This run uses the ASAP7 PDK with modified .lib files. The gates' delay, capacitance and power values were changed, so the results differ from those of the original ASAP7. The other PDK files (.lef, .gds, wire RC) are unchanged.

**config.mk**
```make
export PLATFORM = asap7
export DESIGN_NAME = reg_bank_scheduler
export DESIGN_NICKNAME = d
export VERILOG_FILES = /design/src/rtl/reg_bank_scheduler.sv
export SDC_FILE = /design/constraint.sdc
export NUM_CORES = 1
export LEC_CHECK = 0
export ABC_AREA = 1
export BC_NLDM_LIB_FILES = /design/modified/asap7sc7p5t_AO_RVT_FF_nldm_211120.lib /design/modified/asap7sc7p5t_INVBUF_RVT_FF_nldm_220122.lib /design/modified/asap7sc7p5t_OA_RVT_FF_nldm_211120.lib /design/modified/asap7sc7p5t_SIMPLE_RVT_FF_nldm_211120.lib /design/modified/asap7sc7p5t_SEQ_RVT_FF_nldm_220123.lib
export BUFFER_PORTS_ARGS = -buffer_cell BUFx4_ASAP7_75t_R
export CORE_UTILIZATION = 40
export CORNER = BC
export CTS_BUF_LIST = BUFx4_ASAP7_75t_R BUFx8_ASAP7_75t_R BUFx16f_ASAP7_75t_R
export CTS_CLUSTER_DIAMETER = 5
export DETAILED_ROUTE_END_ITERATION = 7
export PLACE_DENSITY_LB_ADDON = 0.12
export SYNTH_ARGS = -nofsm -noshare
export SYNTH_HDL_FRONTEND = slang
export SYNTH_SLANG_ARGS = --single-unit
export TNS_END_PERCENT = 50
```
**constraint.sdc**
```tcl
# times in ps, capacitances in fF
create_clock -name Clock -period 120 [get_ports Clock]
set_clock_uncertainty 10 [all_clocks]
set_input_delay 12 -clock Clock [delete_from_list [all_inputs] [get_ports Clock]]
set_output_delay 12 -clock Clock [all_outputs]
set_load 1 [all_outputs]
```
**src/rtl/reg_bank_scheduler.sv**
```systemverilog
// Round-robin scheduler sharing a bank of FunSel registers between requesters.
// A granted requester applies one FunSel operation, repeated for its burst count, to one register.
module reg_bank_scheduler #(
  parameter int unsigned NREQ  = 2,
  parameter int unsigned NREG  = 4,
  parameter int unsigned SEL_W = 2,
  parameter int unsigned CNT_W = 4
) (
  input  logic                    Clock,
  input  logic                    rst,
  input  logic [NREQ-1:0]         req,
  input  logic [2*NREQ-1:0]       op_fs,
  input  logic [SEL_W*NREQ-1:0]   op_sel,
  input  logic [CNT_W*NREQ-1:0]   op_cnt,
  input  logic [16*NREQ-1:0]      op_data,
  output logic [NREQ-1:0]         gnt,
  output logic [NREQ-1:0]         done,
  output logic                    err,
  output logic                    busy,
  output logic [NREG-1:0]         reg_E,
  output logic [1:0]              reg_FunSel,
  output logic [15:0]             reg_I
);

  localparam int unsigned REQ_W = (NREQ > 1) ? $clog2(NREQ) : 1;

  typedef enum logic [1:0] {IDLE, RUN, DONE} state_t;

  state_t             state_q, state_d;
  logic [REQ_W-1:0]   last_q, last_d;
  logic [REQ_W-1:0]   w_q, w_d;
  logic [CNT_W-1:0]   rem_q, rem_d;
  logic [NREQ-1:0]    gnt_q, gnt_d;
  logic [NREQ-1:0]    done_q, done_d;
  logic               err_q, err_d;
  logic               busy_q, busy_d;
  logic [NREG-1:0]    e_q, e_d;
  logic [1:0]         fs_q, fs_d;
  logic [15:0]        i_q, i_d;

  logic [1:0]         fs_a   [NREQ];
  logic [SEL_W-1:0]   sel_a  [NREQ];
  logic [CNT_W-1:0]   cnt_a  [NREQ];
  logic [15:0]        data_a [NREQ];

  for (genvar g = 0; g < NREQ; g++) begin : g_unpack
    assign fs_a[g]   = op_fs[2*g +: 2];
    assign sel_a[g]  = op_sel[SEL_W*g +: SEL_W];
    assign cnt_a[g]  = op_cnt[CNT_W*g +: CNT_W];
    assign data_a[g] = op_data[16*g +: 16];
  end

  // Round-robin search starting just after the last served requester.
  logic               found;
  logic [REQ_W-1:0]   win;
  logic [REQ_W:0]     cand;

  always_comb begin
    found = 1'b0;
    win   = '0;
    cand  = '0;
    for (int unsigned k = 1; k <= NREQ; k++) begin
      cand = {1'b0, last_q} + (REQ_W+1)'(k);
      if (cand >= (REQ_W+1)'(NREQ)) cand = cand - (REQ_W+1)'(NREQ);
      if (!found && req[cand[REQ_W-1:0]]) begin
        found = 1'b1;
        win   = cand[REQ_W-1:0];
      end
    end
  end

  logic [1:0]       fs_w;
  logic [SEL_W-1:0] sel_w;
  logic [CNT_W-1:0] cnt_w;

  always_comb begin
    state_d = state_q;
    last_d  = last_q;
    w_d     = w_q;
    rem_d   = rem_q;
    gnt_d   = gnt_q;
    done_d  = '0;
    err_d   = 1'b0;
    busy_d  = busy_q;
    e_d     = e_q;
    fs_d    = fs_q;
    i_d     = i_q;
    fs_w    = fs_a[win];
    sel_w   = sel_a[win];
    cnt_w   = cnt_a[win];
    unique case (state_q)
      IDLE: begin
        if (found) begin
          w_d    = win;
          gnt_d  = NREQ'(1) << win;
          busy_d = 1'b1;
          if (32'(sel_w) < NREG) begin
            state_d = RUN;
            e_d     = NREG'(1) << sel_w;
            fs_d    = fs_w;
            i_d     = data_a[win];
            rem_d   = (cnt_w == '0 || fs_w[1]) ? CNT_W'(1) : cnt_w;
          end else begin
            // Out-of-range select completes immediately; bus and enables stay untouched.
            state_d = DONE;
            done_d  = NREQ'(1) << win;
            err_d   = 1'b1;
            last_d  = win;
          end
        end
      end
      RUN: begin
        if (rem_q == CNT_W'(1)) begin
          state_d = DONE;
          gnt_d   = '0;
          e_d     = '0;
          done_d  = NREQ'(1) << w_q;
          last_d  = w_q;
        end else begin
          rem_d = rem_q - CNT_W'(1);
        end
      end
      DONE: begin
        state_d = IDLE;
        gnt_d   = '0;
        busy_d  = 1'b0;
        e_d     = '0;
      end
      default: state_d = IDLE;
    endcase
  end

  always_ff @(posedge Clock or negedge rst) begin
    if (!rst) begin
      state_q <= IDLE;
      last_q  <= REQ_W'(NREQ - 1);
      w_q     <= '0;
      rem_q   <= '0;
      gnt_q   <= '0;
      done_q  <= '0;
      err_q   <= 1'b0;
      busy_q  <= 1'b0;
      e_q     <= '0;
      fs_q    <= '0;
      i_q     <= '0;
    end else begin
      state_q <= state_d;
      last_q  <= last_d;
      w_q     <= w_d;
      rem_q   <= rem_d;
      gnt_q   <= gnt_d;
      done_q  <= done_d;
      err_q   <= err_d;
      busy_q  <= busy_d;
      e_q     <= e_d;
      fs_q    <= fs_d;
      i_q     <= i_d;
    end
  end

  assign gnt        = gnt_q;
  assign done       = done_q;
  assign err        = err_q;
  assign busy       = busy_q;
  assign reg_E      = e_q;
  assign reg_FunSel = fs_q;
  assign reg_I      = i_q;

endmodule

```
**asap7_excerpts/config.mk**
```make
# From asap7/config.mk (excerpt)
# The design's config.mk overrides what is set with ?=.
export DONT_USE_CELLS          = *x1p*_ASAP7* *xp*_ASAP7*
export DONT_USE_CELLS          += SDF* ICG*
export PLACE_DENSITY ?= 0.60
export MIN_ROUTING_LAYER       ?= M2
export MIN_CLK_ROUTING_LAYER   ?= M4
export MAX_ROUTING_LAYER       ?= M7
```
**asap7_excerpts/tech.lef**
```lef
# From asap7/lef/asap7_tech_1x_201209.lef (excerpt)
LAYER M1
  TYPE ROUTING ;
  DIRECTION VERTICAL ;
  PITCH 0.036 ;
  WIDTH 0.018 ;
END M1
LAYER M2
  TYPE ROUTING ;
  DIRECTION HORIZONTAL ;
  WIDTH 0.018 ;
  PITCH 0.045 0.036 ;
END M2
LAYER M3
  TYPE ROUTING ;
  DIRECTION VERTICAL ;
  PITCH 0.036 ;
  WIDTH 0.018 ;
END M3
LAYER M4
  TYPE ROUTING ;
  DIRECTION HORIZONTAL ;
  PITCH 0.048 ;
  WIDTH 0.024 ;
END M4
LAYER M5
  TYPE ROUTING ;
  DIRECTION VERTICAL ;
  PITCH 0.048 ;
  WIDTH 0.024 ;
END M5
LAYER M6
  TYPE ROUTING ;
  DIRECTION HORIZONTAL ;
  PITCH 0.064 ;
  WIDTH 0.032 ;
END M6
LAYER M7
  TYPE ROUTING ;
  DIRECTION VERTICAL ;
  PITCH 0.064 ;
  WIDTH 0.032 ;
  TYPE ROUTING ;
  DIRECTION VERTICAL ;
END M7
# From asap7/lef/asap7sc7p5t_28_R_1x_220121a.lef (excerpt)
SITE asap7sc7p5t
  CLASS CORE ;
  SIZE 0.054 BY 0.270 ;
END asap7sc7p5t
```
**asap7_excerpts/setRC.tcl**
```tcl
# From asap7/setRC.tcl (excerpt)
# kohm/um and fF/um, for estimates until the routed wires are extracted.
set_layer_rc -layer M2 -resistance 4.62311E-02 -capacitance 1.84542E-01
set_layer_rc -layer M3 -resistance 3.63251E-02 -capacitance 1.53955E-01
set_layer_rc -layer M4 -resistance 2.03083E-02 -capacitance 1.89434E-01
set_layer_rc -layer M5 -resistance 1.93005E-02 -capacitance 1.71593E-01
set_layer_rc -layer M6 -resistance 1.18619E-02 -capacitance 1.76146E-01
set_layer_rc -layer M7 -resistance 1.25311E-02 -capacitance 1.47030E-01
set_wire_rc -signal -resistance 3.23151E-02 -capacitance 1.73323E-01
set_wire_rc -clock -resistance 5.13971E-02 -capacitance 1.44549E-01
```
**asap7_excerpts/modified/cells.lib**
```liberty
/* modified .lib: these are not the original PDK's values */
/* Excerpt of the modified library that the flow read. Cells: for some kinds of gate, the type with
   the most total area after synthesis (run 1). Some cells of the worst setup path after synthesis
   (run 1) are included. Delay tables are given for some arcs of that path, cut to the rows and
   columns near its slews and loads. Where several tables fit an arc's edges, the slowest sets its
   delay; tables that set no delay on this path are left out. The other tables are samples, cut to
   their first index points. Units and nominal conditions, the same in each file, are given once.
   Everything else is left out. */
/* /design/modified/asap7sc7p5t_AO_RVT_FF_nldm_211120.lib (modified) */
library (asap7sc7p5t_AO_RVT_FF_nldm_211120) {
  delay_model : table_lookup;
  capacitive_load_unit (1,ff);
  leakage_power_unit : "1pW";
  time_unit : "1ps";
  voltage_unit : "1V";
  nom_voltage : 0.77;
  lu_table_template (delay_template_7x7_x1) {
    variable_1 : input_net_transition;
    variable_2 : total_output_net_capacitance;
  }
  power_lut_template (power_template_7x7_x1) {
    variable_1 : input_transition_time;
    variable_2 : total_output_net_capacitance;
  }
  cell (AO21x1_ASAP7_75t_R) {
    area : 0.08748;
    leakage_power () {
      value : 115.641;
    }
    pin (Y) {
      direction : output;
      function : "(A1 * A2) + (B)";
      max_capacitance : 46.08;
      internal_power () {
        related_pin : "B";
        when : "(!A1 * !A2)";
        rise_power (power_template_7x7_x1) {
          index_1 ("5, 10, 20");
          index_2 ("0.72, 1.44, 2.88");
          values ( \
            "0.103387, 0.108251, 0.112469", \
            "0.0984231, 0.102425, 0.106791", \
            "0.0955164, 0.0991443, 0.103755" \
          );
        }
      }
    }
    pin (A1) {
      direction : input;
      capacitance : 0.477406;
    }
    pin (A2) {
      direction : input;
      capacitance : 0.488313;
    }
    pin (B) {
      direction : input;
      capacitance : 0.488537;
    }
  }
  cell (AO21x2_ASAP7_75t_R) {
    area : 0.10206;
    pin (Y) {
      direction : output;
      function : "(A1 * A2) + (B)";
      max_capacitance : 92.16;
      timing () {
        related_pin : "B";
        timing_sense : positive_unate;
        timing_type : combinational;
        when : "(!A1 * A2)";
        cell_fall (delay_template_7x7_x1) {
          index_1 ("5, 10, 20, 40");
          index_2 ("2.88, 5.76, 11.52");
          values ( \
            "16.7362, 20.0809, 25.9398", \
            "17.6561, 20.998, 26.8659", \
            "19.4641, 22.7987, 28.6233", \
            "22.6051, 25.9781, 31.898" \
          );
        }
      }
    }
    pin (A1) {
      direction : input;
      capacitance : 0.477119;
    }
    pin (A2) {
      direction : input;
      capacitance : 0.48938;
    }
    pin (B) {
      direction : input;
      capacitance : 0.489574;
    }
  }
}
/* /design/modified/asap7sc7p5t_INVBUF_RVT_FF_nldm_220122.lib (modified) */
library (asap7sc7p5t_INVBUF_RVT_FF_nldm_211120) {
  lu_table_template (delay_template_7x7_x1) {
    variable_1 : input_net_transition;
    variable_2 : total_output_net_capacitance;
  }
  cell (BUFx2_ASAP7_75t_R) {
    area : 0.0729;
    leakage_power () {
      value : 90.4577;
    }
    pin (Y) {
      direction : output;
      function : "A";
      max_capacitance : 92.16;
    }
    pin (A) {
      direction : input;
      capacitance : 0.605894;
    }
  }
  cell (BUFx4f_ASAP7_75t_R) {
    area : 0.11664;
    pin (Y) {
      direction : output;
      function : "A";
      max_capacitance : 184.32;
      timing () {
        related_pin : "A";
        timing_sense : positive_unate;
        timing_type : combinational;
        cell_fall (delay_template_7x7_x1) {
          index_1 ("5, 10, 20");
          index_2 ("2.88, 5.76, 11.52, 23.04");
          values ( \
            "11.0244, 12.9053, 16.1515, 22.1373", \
            "12.4746, 14.3601, 17.6002, 23.598", \
            "15.1066, 16.9544, 20.2074, 26.1701" \
          );
        }
      }
    }
    pin (A) {
      direction : input;
      capacitance : 1.14445;
    }
  }
  cell (INVx1_ASAP7_75t_R) {
    area : 0.04374;
    leakage_power () {
      value : 32.29;
    }
    pin (Y) {
      direction : output;
      function : "!A";
      max_capacitance : 46.08;
    }
    pin (A) {
      direction : input;
      capacitance : 0.642693;
    }
  }
  cell (INVx4_ASAP7_75t_R) {
    area : 0.08748;
    pin (Y) {
      direction : output;
      function : "!A";
      max_capacitance : 184.32;
      timing () {
        related_pin : "A";
        timing_sense : negative_unate;
        timing_type : combinational;
        cell_rise (delay_template_7x7_x1) {
          index_1 ("10, 20");
          index_2 ("5.76, 11.52, 23.04");
          values ( \
            "6.843, 9.94017, 16.0138", \
            "8.97377, 12.6206, 18.7488" \
          );
        }
      }
    }
    pin (A) {
      direction : input;
      capacitance : 2.4377;
    }
  }
}
/* /design/modified/asap7sc7p5t_OA_RVT_FF_nldm_211120.lib (modified) */
library (asap7sc7p5t_OA_RVT_FF_nldm_211120) {
  lu_table_template (delay_template_7x7_x1) {
    variable_1 : input_net_transition;
    variable_2 : total_output_net_capacitance;
  }
  power_lut_template (power_template_7x7_x1) {
    variable_1 : input_transition_time;
    variable_2 : total_output_net_capacitance;
  }
  cell (OA22x2_ASAP7_75t_R) {
    area : 0.1458;
    leakage_power () {
      value : 115.709;
    }
    pin (Y) {
      direction : output;
      function : "(A1 * B1) + (A1 * B2) + (A2 * B1) + (A2 * B2)";
      max_capacitance : 92.16;
      timing () {
        related_pin : "A2";
        timing_sense : positive_unate;
        timing_type : combinational;
        when : "(!A1 * B1 * !B2)";
        cell_rise (delay_template_7x7_x1) {
          index_1 ("5, 10");
          index_2 ("1.44, 2.88, 5.76");
          values ( \
            "12.751, 14.7657, 18.2217", \
            "13.9171, 15.896, 19.3561" \
          );
        }
      }
      internal_power () {
        related_pin : "B2";
        when : "(!A1 * A2 * !B1)";
        rise_power (power_template_7x7_x1) {
          index_1 ("5, 10");
          index_2 ("1.44, 2.88, 5.76");
          values ( \
            "0.165804, 0.173082, 0.18164", \
            "0.161369, 0.16836, 0.177009" \
          );
        }
      }
    }
    pin (A1) {
      direction : input;
      capacitance : 0.555841;
    }
    pin (A2) {
      direction : input;
      capacitance : 0.591128;
    }
    pin (B1) {
      direction : input;
      capacitance : 0.512515;
    }
    pin (B2) {
      direction : input;
      capacitance : 0.562567;
    }
  }
}
/* /design/modified/asap7sc7p5t_SIMPLE_RVT_FF_nldm_211120.lib (modified) */
library (asap7sc7p5t_SIMPLE_RVT_FF_nldm_250407) {
  lu_table_template (delay_template_7x7) {
    variable_1 : input_net_transition;
    variable_2 : total_output_net_capacitance;
  }
  cell (AND2x2_ASAP7_75t_R) {
    area : 0.08748;
    cell_leakage_power : 133.429;
    leakage_power () {
      value : 133.429;
    }
    pin (Y) {
      direction : output;
      function : "(A * B)";
      max_capacitance : 92.16;
      timing () {
        related_pin : "A";
        timing_sense : positive_unate;
        timing_type : combinational;
        cell_rise (delay_template_7x7) {
          index_1 ("5, 10");
          index_2 ("1.44, 2.88, 5.76");
          values ( \
            "11.8744, 13.9077, 17.4151", \
            "12.667, 14.6983, 18.2011" \
          );
        }
      }
    }
    pin (A) {
      direction : input;
      capacitance : 0.593803;
    }
    pin (B) {
      direction : input;
      capacitance : 0.605862;
    }
  }
  cell (NAND2x1_ASAP7_75t_R) {
    area : 0.08748;
    cell_leakage_power : 113.916;
    leakage_power () {
      value : 113.916;
    }
    pin (Y) {
      direction : output;
      function : "(!A) + (!B)";
      max_capacitance : 46.08;
      timing () {
        related_pin : "A";
        timing_sense : negative_unate;
        timing_type : combinational;
        cell_fall (delay_template_7x7) {
          index_1 ("10, 20, 40, 80");
          index_2 ("0.72, 1.44, 2.88");
          values ( \
            "6.06985, 7.61854, 10.3844", \
            "7.09715, 8.88358, 12.0405", \
            "8.31812, 10.5939, 14.3985", \
            "9.25629, 12.3377, 17.3776" \
          );
        }
      }
    }
    pin (A) {
      direction : input;
      capacitance : 0.873974;
    }
    pin (B) {
      direction : input;
      capacitance : 0.875246;
    }
  }
  cell (NOR2x1_ASAP7_75t_R) {
    area : 0.08748;
    cell_leakage_power : 88.5347;
    leakage_power () {
      value : 88.5347;
    }
    pin (Y) {
      direction : output;
      function : "(!A * !B)";
      max_capacitance : 46.08;
      timing () {
        related_pin : "A";
        timing_sense : negative_unate;
        timing_type : combinational;
        cell_rise (delay_template_7x7) {
          index_1 ("5, 10");
          index_2 ("0.72, 1.44");
          values ( \
            "7.13901, 9.12662", \
            "8.42133, 10.4724" \
          );
        }
      }
    }
    pin (A) {
      direction : input;
      capacitance : 0.904235;
    }
    pin (B) {
      direction : input;
      capacitance : 0.916478;
    }
  }
  cell (TIEHIx1_ASAP7_75t_R) {
    area : 0.04374;
    cell_leakage_power : 0.812955;
    leakage_power () {
      value : 0.812955;
    }
    pin (H) {
      direction : output;
      function : "1";
    }
  }
  cell (XNOR2x2_ASAP7_75t_R) {
    area : 0.16038;
    cell_leakage_power : 253.159;
    leakage_power () {
      value : 253.159;
    }
    pin (Y) {
      direction : output;
      function : "(A * B) + (!A * !B)";
      max_capacitance : 92.16;
      timing () {
        related_pin : "A";
        timing_sense : non_unate;
        timing_type : combinational;
        cell_rise (delay_template_7x7) {
          index_1 ("5, 10, 20");
          index_2 ("1.44, 2.88, 5.76");
          values ( \
            "21.5647, 23.9228, 28.1564", \
            "22.7663, 25.13, 29.3594", \
            "24.8694, 27.2301, 31.4704" \
          );
        }
      }
    }
    pin (A) {
      direction : input;
      capacitance : 0.757568;
    }
    pin (B) {
      direction : input;
      capacitance : 0.710038;
    }
  }
}
/* /design/modified/asap7sc7p5t_SEQ_RVT_FF_nldm_220123.lib (modified) */
library (asap7sc7p5t_SEQ_RVT_FF_nldm_220123) {
  lu_table_template (delay_template_7x7) {
    variable_1 : input_net_transition;
    variable_2 : total_output_net_capacitance;
  }
  power_lut_template (passive_power_template_7x1) {
    variable_1 : input_transition_time;
  }
  cell (DFFASRHQNx1_ASAP7_75t_R) {
    area : 0.37908;
    leakage_power () {
      value : 255.499;
    }
    pin (QN) {
      direction : output;
      function : "IQN";
      max_capacitance : 46.08;
      timing () {
        related_pin : "CLK";
        timing_sense : non_unate;
        timing_type : rising_edge;
        cell_rise (delay_template_7x7) {
          index_1 ("5, 10, 20");
          index_2 ("2.88, 5.76");
          values ( \
            "34.266, 41.4277", \
            "35.3967, 42.557", \
            "37.4004, 44.5629" \
          );
        }
      }
    }
    pin (CLK) {
      direction : input;
      capacitance : 0.352206;
      internal_power () {
        when : "(!D * !RESETN * !SETN * !QN)";
        rise_power (passive_power_template_7x1) {
          index_1 ("5, 10, 20");
          values ( \
            "0.284325, 0.280211, 0.276226" \
          );
        }
      }
    }
    pin (D) {
      direction : input;
      capacitance : 0.4364;
    }
    pin (RESETN) {
      direction : input;
      capacitance : 0.562036;
    }
    pin (SETN) {
      direction : input;
      capacitance : 0.815122;
    }
    ff (IQN,IQNN) {
      clear : "!SETN";
      clocked_on : "CLK";
      next_state : "!D";
      preset : "!RESETN";
    }
  }
}
```
(results with the modified .lib)
Cells and area after synthesis (run 1), for the excerpt's cell types --
Cells by type:
- DFFASRHQNx1 | number 35, area 13.268 um^2
- OA22x2 | number 17, area 2.479 um^2
- AO21x1 | number 26, area 2.274 um^2
- INVx1 | number 49, area 2.143 um^2
- NAND2x1 | number 23, area 2.012 um^2
- AND2x2 | number 20, area 1.750 um^2
- NOR2x1 | number 7, area 0.612 um^2
- BUFx2 | number 5, area 0.364 um^2
- AO21x2 | number 2, area 0.204 um^2
- XNOR2x2 | number 1, area 0.160 um^2
- BUFx4f | number 1, area 0.117 um^2
- INVx4 | number 1, area 0.087 um^2
- TIEHIx1 | number 1, area 0.044 um^2
- other types (13) | number 40, area 4.753 um^2
- all cells | number 228, area 30.268 um^2

Slew, load and delay along the worst setup path after synthesis (run 1) --
Ideal clock, no wire load.
Launch: kind flip-flop to flip-flop, launch clock arrival 0.0 ps
Arcs:
- DFFASRHQNx1 | timing arc CLK -> QN, edge in and out rise -> rise, input slew 0.0 ps, fanout 4, output load 3.82 fF, arc delay 35.5 ps, output arrival 35.5 ps
- NAND2x1 | timing arc A -> Y, edge in and out rise -> fall, input slew 24.2 ps, fanout 2, output load 1.39 fF, arc delay 9.1 ps, output arrival 44.6 ps
- AO21x2 | timing arc B -> Y, edge in and out fall -> fall, input slew 11.8 ps, fanout 3, output load 3.40 fF, arc delay 18.6 ps, output arrival 63.2 ps
- BUFx4f | timing arc A -> Y, edge in and out fall -> fall, input slew 10.4 ps, fanout 10, output load 6.83 fF, arc delay 15.1 ps, output arrival 78.3 ps
- INVx4 | timing arc A -> Y, edge in and out fall -> rise, input slew 10.2 ps, fanout 10, output load 6.70 fF, arc delay 7.4 ps, output arrival 85.6 ps
- BUFx6f | timing arc A -> Y, edge in and out rise -> rise, input slew 9.9 ps, fanout 10, output load 5.91 fF, arc delay 12.5 ps, output arrival 98.1 ps
- OA22x2 | timing arc A2 -> Y, edge in and out rise -> rise, input slew 8.0 ps, fanout 1, output load 0.44 fF, arc delay 12.1 ps, output arrival 110.2 ps
At the end point: arrival 110.2 ps, required time 99.3 ps, path slack -10.9 ps

(results with the modified .lib)
==> summary.md, run 1 <==
| Metric | Value |
|---|---|
| Status | finished, violations left |
| Failing checks | setup timing |
| Worst Tran Pin Value | 85.1 ps |
| Sequential-to-total area share from yosys stat | 0.438 |
| Power Dens Cells | 49500 nW/µm² |
| CTS tree | built |
| Crit path arrival time | 144 ps |
| Drt wl/cell | 1.43 µm |
| Synth Register Bits | 35 |
| Hold path start | op_cnt[5] |
| Reg-to-Reg Start | state_q[0] |
| DIE AREA | 114 µm² |
| Min cycle time layout | 130 ps |
| Final count of hold timing violations | 0 |
| Max FO, Critical Path | 12 |
| TritonCTS Buffers | 5 |
| Worst VDD drop | 0.00985 V |
| Synth top area share | 0.438 |
| Largest net degree at the start of global routing | 36 |
| DP Area | 42.7 µm² |
| Synthesized area per cell | 0.133 µm² |
| HP Class | primary input to flop |
| Relative slew slack | 0.734 |
| Total wire length | 667 µm |
| ANT cells | 0 |
| Vias | 2479 |
| Overall routing resource usage | 0.0752 |
| Chip Width | 10.7 µm |
| Clock Tree Buf Depth | 2 |
| Htree depth | 2 |
| Synth-to-layout area growth | 55.5% |
| Die height | 10.7 µm |
| Max-slew violations | 0 |
| Final Cell Area | 47.1 µm² |
| Fin worst setup slack | -10.1 ps |
| Core Area | 72.3 µm² |
| TritonRoute pass-1 iters | 2 |
| 1st-iter DRT viols | 48 |
| Synthesized area | 30.3 µm² |
| DRC viols | 0 |
| Req. time, crit path | 134 ps |
| Starting Density | 0.419 |
| RSZ-0062 raised after global routing | true |
| Grt total ovfl | 0 |
| Post-route antenna net violation count | 0 |
| Crit. End Element | flop |
| Worst-Skew Late Latency | 34 ps |
| DP Cell Count | 415 |
| Port Buffer Count | 78 |
| Dominant cell type by area after synthesis | DFFASRHQNx1 |
| Crit-path max cell delay | 36 ps |
| Achievable Freq | 7690 MHz |
| Max-Cap Viols | 0 |
| First-pass GRT wire length | 1100 µm |
| Worst path slowest cell | DFFASRHQNx1 |
| IO Count | 80 |
| Number of global-route vias before repair | 2594 |
| Final nets | 456 |
| Row count | 31 |
| Setup WS pre-CTS | -9.72 ps |
| Post-Layout Cell Count | 467 |
| Kind of critical path | flop to flop |
| Final setup viols | 29 |
| Leak Pwr | 31.0 nW |
| DR vias/cell | 5.31 |
| Root cell of the clock tree | BUFx4 |
| Worst-path clk slew | 12 ps |
| Yosys cell types | 26 |
| Fill cell count | 446 |
| Period utilization | 1.08 |
| CTS sink cnt | 35 |
| Synthesized instance count | 228 |
| GPL Wtd Cong | 0.519 |
| Area contributors post-synth | DFFASRHQNx1 44%, OA22x2 8.2%, AO21x1 7.5%, INVx1 7.1%, NAND2x1 6.6% |
| Critical Path, Cell by Cell | NAND2x1 -> AO21x2 -> BUFx6f -> AO21x1 -> OA22x2 |
| CP Launch Type | flop |
| Post-DP HPWL | 513 µm |
| Setup crit start | state_q[0] |
| Synth Warn # | 1 |
| Layout cell share with drive strength beyond 1 | 0.521 |
## layer usage
layer	wire, µm	track usage
M2	219	0.143
M6	0	0
M3	342	0.162
M7	0	0
M5	28	0.0199
M4	76	0.0408
## power breakdown
group | switching, W | internal [W] | leakage (nW)
combinational | 0.000694 | 0.000703 | 25.0
clock | 0.000121 | 0.0000895 | 0.602
sequential | 0.0000828 | 0.000639 | 5.45
total | 0.000898 | 0.00143 | 31.0
## placed cells by master (no fill, tap or decap), drive strengths merged, types with 2 or more instances in the layout
master | netlist | final
INV | 53 | 55
AND3 | 2 | 2
OAI21 | 10 | 10
AO21 | 28 | 28
BUF | 8 | 149
OA21 | 4 | 4
OA22 | 17 | 17
TIEHI | 1 | 35
AND2 | 22 | 22
NOR2 | 10 | 10
AOI21 | 6 | 6
DFFASRHQN | 35 | 35
NAND2 | 26 | 26
NAND3 | 2 | 2
## state kept, by name, summed over array words and instances, names as in the netlist, 2 cells and up
register    flops
reg_E           4
gnt             2
reg_FunSel      2
rem_q           4
done            2
state_q         2
reg_I          16
## stage by stage
stage | TNS (ps) | util | total power (W) | hold WS [ps]
floorplan | -120 | - | 0.00168 | -17.1
global placement | -133 | 0.591 | 0.00208 | 12.7
detailed placement | -163 | 0.591 | 0.00210 | 12.4
CTS | -190 | 0.650 | 0.00235 | 0.295
global route | -317 | 0.651 | 0.00244 | 1.08
finish | -220 | 0.651 | 0.00233 | 0.795
## final cells by class
class	instances	area (µm²)	share of cell area
tie cells	36	1.57	0.0335
well taps	62	1.81	0.0384
inverters	53	2.43	0.0517
clock buffers	6	0.685	0.0146
flip-flops and latches	35	13.3	0.282
multi-input cells	130	13.9	0.296
repair buffers	143	13.3	0.282
clock inverters	2	0.102	0.00217
## Yosys cell counts
cell type and instances:
BUFx6f 2, AOI21x1 6, AO21x2 2, AOI22x1 1, BUFx4f 1, AND3x1 2, NOR2x2 3, INVx2 3
NAND2x2 3, TIELOx1 1, XOR2x2 1, NAND2x1 23, DFFASRHQNx1 35, AND2x2 20, OA22x2 17, OA21x2 4
TIEHIx1 1, NOR2x1 7, NAND3x1 2, INVx1 49, AO21x1 26, AND2x4 2, XNOR2x2 1, BUFx2 5
INVx4 1, OAI21x1 10
## final timing paths
| check | to | slack [ps] | cells past startpoint |
|---|---|---|---|
| worst max-delay path | reg_FunSel[0] | -10 | 5 |
| worst min-delay path | rem_q[1] | 0.8 | 5 |
| worst max register to register | reg_FunSel[0] | -10 | 5 |
| worst min register to register | done[0] | 22 | 1 |
| max in group asynchronous | last_q | 64 | 3 |
| min in group asynchronous | rem_q[0] | 1 | 3 |
## cell families after synthesis
logic type      synth area share
compound gates             0.244
xor+xnor                  0.0106
buf+inv                    0.105
flops                      0.438
other cells              0.00289
simple gates               0.199
## critical path, delay by kind of cell (launching register included)
kind                   cells  cell delay, ps
and+or+nand+nor            1              14
AOI/OAI and AO/OA          3              41
DFF                        1              36
buffers and inverters      1              16
## repair_timing
| item | in CTS | in global routing |
|---|---|---|
| endpoints found under the hold margin | 57 | 0 |
| pin swaps | 7 | 3 |
| cloned | 0 | 0 |
| gates resized for setup | 6 | 2 |
| endpoints found under the setup margin | 29 | 30 |
| setup buffers | 1 | 0 |
| hold buffers | 43 | 0 |
Note: power is estimated with default switching activity, not from simulation.
==> inputs of run 2 (changes only) <==
Settings changed: ABC_AREA 1 to not set, CTS_BUF_LIST BUFx4_ASAP7_75t_R BUFx8_ASAP7_75t_R BUFx16f_ASAP7_75t_R to not set, MAX_ROUTING_LAYER set to M5.
(results with the modified .lib)
==> run 2 against run 1 <==
Against the previous run:
- maximum frequency is 0.27% higher
- non-clock buffer count is 35 lower
- largest cell class is now flip-flops and latches
- the run still ends with setup timing unresolved
- sequential share of layout area is 2.9 points higher
- area after synthesis is 3.3% lower
- final cell count is 11% lower
- die area is 2.7% lower
- synthesized cell count is 2.2% lower
- clock-buffer cell count is 2 higher
==> summary.md, run 2 <==
| Metric | Value |
|---|---|
| Status | finished, violations left |
| Failing checks | setup timing |
| Main synth FF type | DFFASRHQNx1 |
| Total wire length | 689 µm |
| Post-DP HPWL | 533 µm |
| Dominant cell type by area after synthesis | DFFASRHQNx1 |
| Fin worst setup slack | -9.70 ps |
| NetSw | 0.000803 W |
| Synth Register Bits | 35 |
| Synthesized area per cell | 0.131 µm² |
| Area contributors post-synth | DFFASRHQNx1 45%, AND2x2 11%, OA21x2 7.7%, OR3x1 6.3%, INVx1 5.8% |
| GR Util M4 | 0.0314 |
| Worst VDD drop | 0.0103 V |
| Synth top cells by count | 39 x INVx1, 38 x AND2x2, 35 x DFFASRHQNx1 |
| Power Dens Cells | 50200 nW/µm² |
| Setup crit start | state_q[0] |
| Synthesized instance count | 223 |
| M2 Track Usage GR | 0.158 |
| Final count of hold timing violations | 0 |
| Period utilization | 1.08 |
| Reg2reg path depth | 5 |
| Req. time, crit path | 130 ps |
| Sequential-to-total area share from yosys stat | 0.453 |
| ANT cells | 0 |
| DP Cell Count | 398 |
| Relative slew slack | 0.764 |
| DIE AREA | 111 µm² |
| Internal reg-to-reg setup slack | -10 ps |
| M3 GRT Util | 0.158 |
| Chip Width | 10.6 µm |
| Worst-Skew Late Latency | 31 ps |
| Reg-to-Reg Start | state_q[0] |
| Crit path arrival time | 140 ps |
| Min cycle time layout | 130 ps |
| DP Area | 41.1 µm² |
| First-pass GRT wire length | 1090 µm |
| Crit. End Element | flop |
| Achievable Freq | 7710 MHz |
| Drt wl/cell | 1.65 µm |
| IO Count | 80 |
| Async set-reset flop share out of synthesis | 1.00 |
| Hold path start | op_sel[0] |
| Overall routing resource usage | 0.100 |
| Vias | 2442 |
| Most frequent cells in the layout | 78 x BUFx4, 38 x INVx1, 37 x AND2x2 |
| Post-Layout Cell Count | 417 |
| Grt total ovfl | 0 |
| Number of flip-flops under the largest register name | 16 |
| Yosys cell types | 27 |
| Combinational share of power | 0.575 |
| Sw Share | 0.374 |
| Row count | 31 |
| Multi-input gate area | 12.7 µm² |
| Cell Int Power | 0.00134 W |
| Max FO, Critical Path | 4 |
| Hold Path Depth | 4 |
| Htree depth | 2 |
| DR vias/cell | 5.86 |
| Starting Density | 0.413 |
| Die height | 10.6 µm |
| Leak Pwr | 29.4 nW |
| WHS Endpoint | reg_E[2] |
| Core Area | 71.0 µm² |
| TritonCTS Buffers | 5 |
| FF+latch area | 13.3 µm² |
| RSZ-0062 raised after global routing | true |
| TritonRoute pass-1 iters | 2 |
| Post-route antenna net violation count | 0 |
| 1st-iter DRT viols | 45 |
| Clk pwr share | 0.084 |
| Final nets | 406 |
| Count leader, synth | INVx1 |
| CP Launch Type | flop |
| Fill cell count | 424 |
| Root cell of the clock tree | BUFx2 |
| Max-Cap Viols | 0 |
| Kind of critical path | flop to flop |
| DRC viols | 0 |
| Final setup viols | 29 |
| Largest net degree at the start of global routing | 36 |
| GPL Wtd Cong | 0.568 |
| CTS tree | built |
| Sequential group share of total power | 0.340 |
| Number of global-route vias before repair | 2375 |
| Critical R2R Capture | gnt[0] |
| Synth-to-layout area growth | 45.9% |
| Port Buffer Count | 78 |
| Worst Tran Pin Value | 75.4 ps |
| Final Cell Area | 42.7 µm² |
| CTS sink cnt | 35 |
| Layout cell share with drive strength beyond 1 | 0.524 |
| Commonest non-fill, non-tap cell in the layout | BUFx4 |
| GRT Max-Usage Layer | M3 |
| Max-slew violations | 0 |
| Synth top area share | 0.453 |
| Worst-path clk slew | 17 ps |
| Synth Warn # | 1 |
| HP Class | primary input to flop |
| Clock Tree Buf Depth | 2 |
| Synthesized area | 29.3 µm² |
-- run 2: cell types whose count changed after synthesis, sizes merged, moves of 13 or more --
cell,change
AND2,+16
AO21,-25
INV,-13
NAND2,-23
OA21,+18
OA22,-17
OR3,+21
-- run 2: final cells by class --
class                           count  share of cell area
Multi-Input combinational cell    128               0.297
Tap cell                           62              0.0423
Tie cell                           36              0.0369
Clock buffer                        8              0.0143
Sequential cell                    35               0.311
Inverter                           40              0.0416
Timing Repair Buffer              108               0.258
-- run 2: through the flow --
stage / worst slack [ps] / hold WS [ps] / total power [W] / util / TNS, ps
2_1_floorplan: -11.0 / -17.1 / 0.00156 / - / -160
3_3_place_gp: -8.64 / 13.9 / 0.00194 / 0.580 / -140
3_5_place_dp: -8.50 / 14.1 / 0.00195 / 0.580 / -137
4_1_cts: -9.59 / 1.71 / 0.00215 / 0.600 / -180
5_1_grt: -13.7 / 1.15 / 0.00224 / 0.602 / -276
6_report: -9.70 / 1.67 / 0.00215 / 0.602 / -173
-- run 2: cell families after synthesis --
| logic type | count (synthesis) | share of synthesized area |
|---|---|---|
| and+or+nand+nor | 82 | 0.260 |
| AOI/OAI and AO/OA | 46 | 0.170 |
| other | 2 | 0.00299 |
| buffers and inverters | 58 | 0.114 |
| DFF | 35 | 0.453 |
-- run 2: power by group through the flow --
stage          registers, W  logic [W]  clock network, W
2_1_floorplan      0.000730   0.000828                 0
3_3_place_gp       0.000740    0.00120                 0
3_5_place_dp       0.000740    0.00121                 0
4_1_cts            0.000733    0.00123          0.000183
5_1_grt            0.000741    0.00130          0.000193
6_report           0.000730    0.00123          0.000181
-- run 2: critical path, cell delays in order (launching register included) --
cell	delay, ps
DFFASRHQNx1	43
BUFx3	17
OA21x2	13
AOI21x1	6
OR4x1	25
OAI21x1	5
-- run 2: timing repair --
| item | 4_1_cts | 5_1_grt |
|---|---|---|
| gates cloned | 2 | 0 |
| pin swaps | 17 | 7 |
| endpoints found under the hold margin | 41 | 0 |
| endpoints found under the setup margin | 29 | 32 |
| resized for setup | 4 | 1 |
| setup buffers | 1 | 1 |
| hold buffers | 7 | 0 |
-- run 2: how the worst max path moves through the flow --
stage	end	slack [ps]	cells after the start
3_5_place_dp	gnt[0]	-9	5
2_1_floorplan	gnt[0]	-11	5
5_1_grt	gnt[0]	-14	5
4_1_cts	gnt[0]	-10	5
6_report	gnt[0]	-10	5
3_3_place_gp	gnt[0]	-9	5
-- run 2: routing by layer --
metal  vias to the layer above  wire length [µm]  share of wire
M7                           -                 0              0
M6                           0                 0              0
M1                         939                 -              -
M5                           0                43          0.062
M2                        1313               246           0.36
M3                         143               332           0.48
M4                          47                67          0.097
==> inputs of run 3 (changes only) <==
Settings changed: GPL_TIMING_DRIVEN set to 0, PLACE_DENSITY_LB_ADDON 0.12 to 0.2.
(results with the modified .lib)
==> run 3 against run 2 <==
Against the previous run:
- the flow still finishes with violations (setup timing)
- final cell count unchanged
- die area unchanged
- routed wire length increased by 0.87%
- hold slack got worse by 0.71 ps
- worst setup slack got worse by 6.0 ps
- non-clock buffer count unchanged
- clock-buffer cell count unchanged
- first-iteration DRC count decreased by 33%
- sequential power about the same
- critical path depth unchanged
- critical path type unchanged
- largest power group unchanged
- highest routed layer unchanged
==> summary.md, run 3 (synthesized netlist as in run 2, its figures left out) <==
| Metric | Value |
|---|---|
| Status | finished, violations left |
| Failing checks | setup timing |
| Crit. End Element | flop |
| Req. time, crit path | 131 ps |
| HP Class | primary input to flop |
| Max FO, Critical Path | 10 |
| Overall routing resource usage | 0.103 |
| Final count of hold timing violations | 0 |
| Layout cell share with drive strength beyond 1 | 0.527 |
| Max-slew violations | 0 |
| Grt total ovfl | 0 |
| Overall Power | 0.00217 W |
| GPL Wtd Cong | 0.564 |
| Row count | 31 |
| IO Count | 80 |
| Fill cell count | 444 |
| Die height | 10.6 µm |
| Worst-path clk slew | 18 ps |
| DIE AREA | 111 µm² |
| M3 Routed Length | 313 µm |
| Total wire length | 695 µm |
| Worst-Skew Late Latency | 31 ps |
| CTS tree | built |
| Min cycle time layout | 136 ps |
| RSZ-0062 raised after global routing | true |
| Finished Core Util | 0.609 |
| ANT cells | 0 |
| TritonCTS Buffers | 5 |
| Max-Cap Viols | 0 |
| Synth-to-layout area growth | 47.5% |
| Most frequent cells in the layout | 78 x BUFx4, 37 x INVx1, 36 x AND2x2 |
| WL M4 | 57 µm |
| Number of flip-flops under the largest register name | 16 |
| Achievable Freq | 7370 MHz |
| TritonRoute pass-1 iters | 3 |
| Post-DP HPWL | 535 µm |
| Htree depth | 2 |
| M2 Routed Length | 271 µm |
| Largest net degree at the start of global routing | 36 |
| Clock Tree Buf Depth | 2 |
| Power Dens Cells | 50300 nW/µm² |
| Port Buffer Count | 78 |
| Final setup viols | 29 |
| Fin Hold WS | 0.957 ps |
| Worst VDD drop | 0.00952 V |
| First-pass GRT wire length | 1120 µm |
| Worst Tran Pin Value | 79.4 ps |
| Final nets | 406 |
| Crit path arrival time | 146 ps |
| Period utilization | 1.13 |
| DRC viols | 0 |
| Final setup TNS | -369 ps |
| Drt wl/cell | 1.67 µm |
| Vias | 2451 |
| Number of global-route vias before repair | 2456 |
| Relative slew slack | 0.752 |
| Root cell of the clock tree | BUFx2 |
| DR vias/cell | 5.88 |
| Kind of critical path | flop to flop |
| Leak Pwr | 29.9 nW |
| CTS sink cnt | 35 |
| CP Launch Type | flop |
| Fin worst setup slack | -15.7 ps |
| Starting Density | 0.413 |
| 1st-iter DRT viols | 30 |
| Post-route antenna net violation count | 0 |
| Core Area | 71.0 µm² |
| Chip Width | 10.6 µm |
| Commonest non-fill, non-tap cell in the layout | BUFx4 |
[run 3: cell type report]
| cell class | count | area, µm² | area share |
|---|---|---|---|
| timing repair buffer | 91 | 9.14 | 0.212 |
| buffer | 17 | 2.08 | 0.0483 |
| multi-input combinational | 128 | 12.8 | 0.297 |
| inverter | 40 | 1.79 | 0.0415 |
| clock buffer | 8 | 0.685 | 0.0159 |
| sequential | 35 | 13.3 | 0.307 |
| tap | 62 | 1.81 | 0.0419 |
| tie | 36 | 1.57 | 0.0365 |
[run 3: per-layer routing]
| layer | part of all wire | global-route usage |
|---|---|---|
| M2 | 0.39 | 0.173 |
| M3 | 0.45 | 0.151 |
| M4 | 0.082 | 0.0234 |
| M5 | 0.073 | 0.0388 |
| M6 | 0 | - |
| M7 | 0 | - |
[run 3: stage by stage]
stage               area (µm²)  worst slack [ps]  instances
global placement          40.7             -18.4        397
finish                    43.2             -15.7        417
detailed placement        40.7             -20.3        397
floorplan                 31.0             -11.0        257
global route              43.2             -19.6        417
CTS                       42.4             -16.8        413
[run 3: path summary, 6_finish.rpt]
path / depth (start not counted) / end / slack (ps) / from
hold reg to reg: 1 / reg_FunSel[1] / 18 / reg_FunSel[1]
setup reg to reg: 5 / reg_I[2] / -16 / last_q
max in group asynchronous: 3 / last_q / 67 / rst
setup / recovery: 5 / reg_I[2] / -16 / last_q
min in group asynchronous: 3 / done[0] / 6 / rst
hold / removal: 4 / reg_FunSel[1] / 1 / op_fs[1]
[run 3: timing repair]
item	CTS	global route
endpoints found under the setup margin	29	33
gates cloned	0	1
setup buffers	5	3
gates resized for setup	7	11
hold buffers	4	0
endpoints found under the hold margin	36	0
pin swaps	12	8
[run 3: power breakdown]
group | switching, W | total (W) | internal (W) | leakage, nW
clock | 0.000121 | 0.000192 | 0.0000709 | 0.475
combinational | 0.000590 | 0.00125 | 0.000657 | 24.0
sequential | 0.000101 | 0.000732 | 0.000631 | 5.49
total | 0.000812 | 0.00217 | 0.00136 | 29.9
[run 3: critical path: stages, from the launching register on]
cell	delay, ps
DFFASRHQNx1	36
OA21x2	24
BUFx6f	16
AND2x2	12
OR3x1	10
OA21x2	12
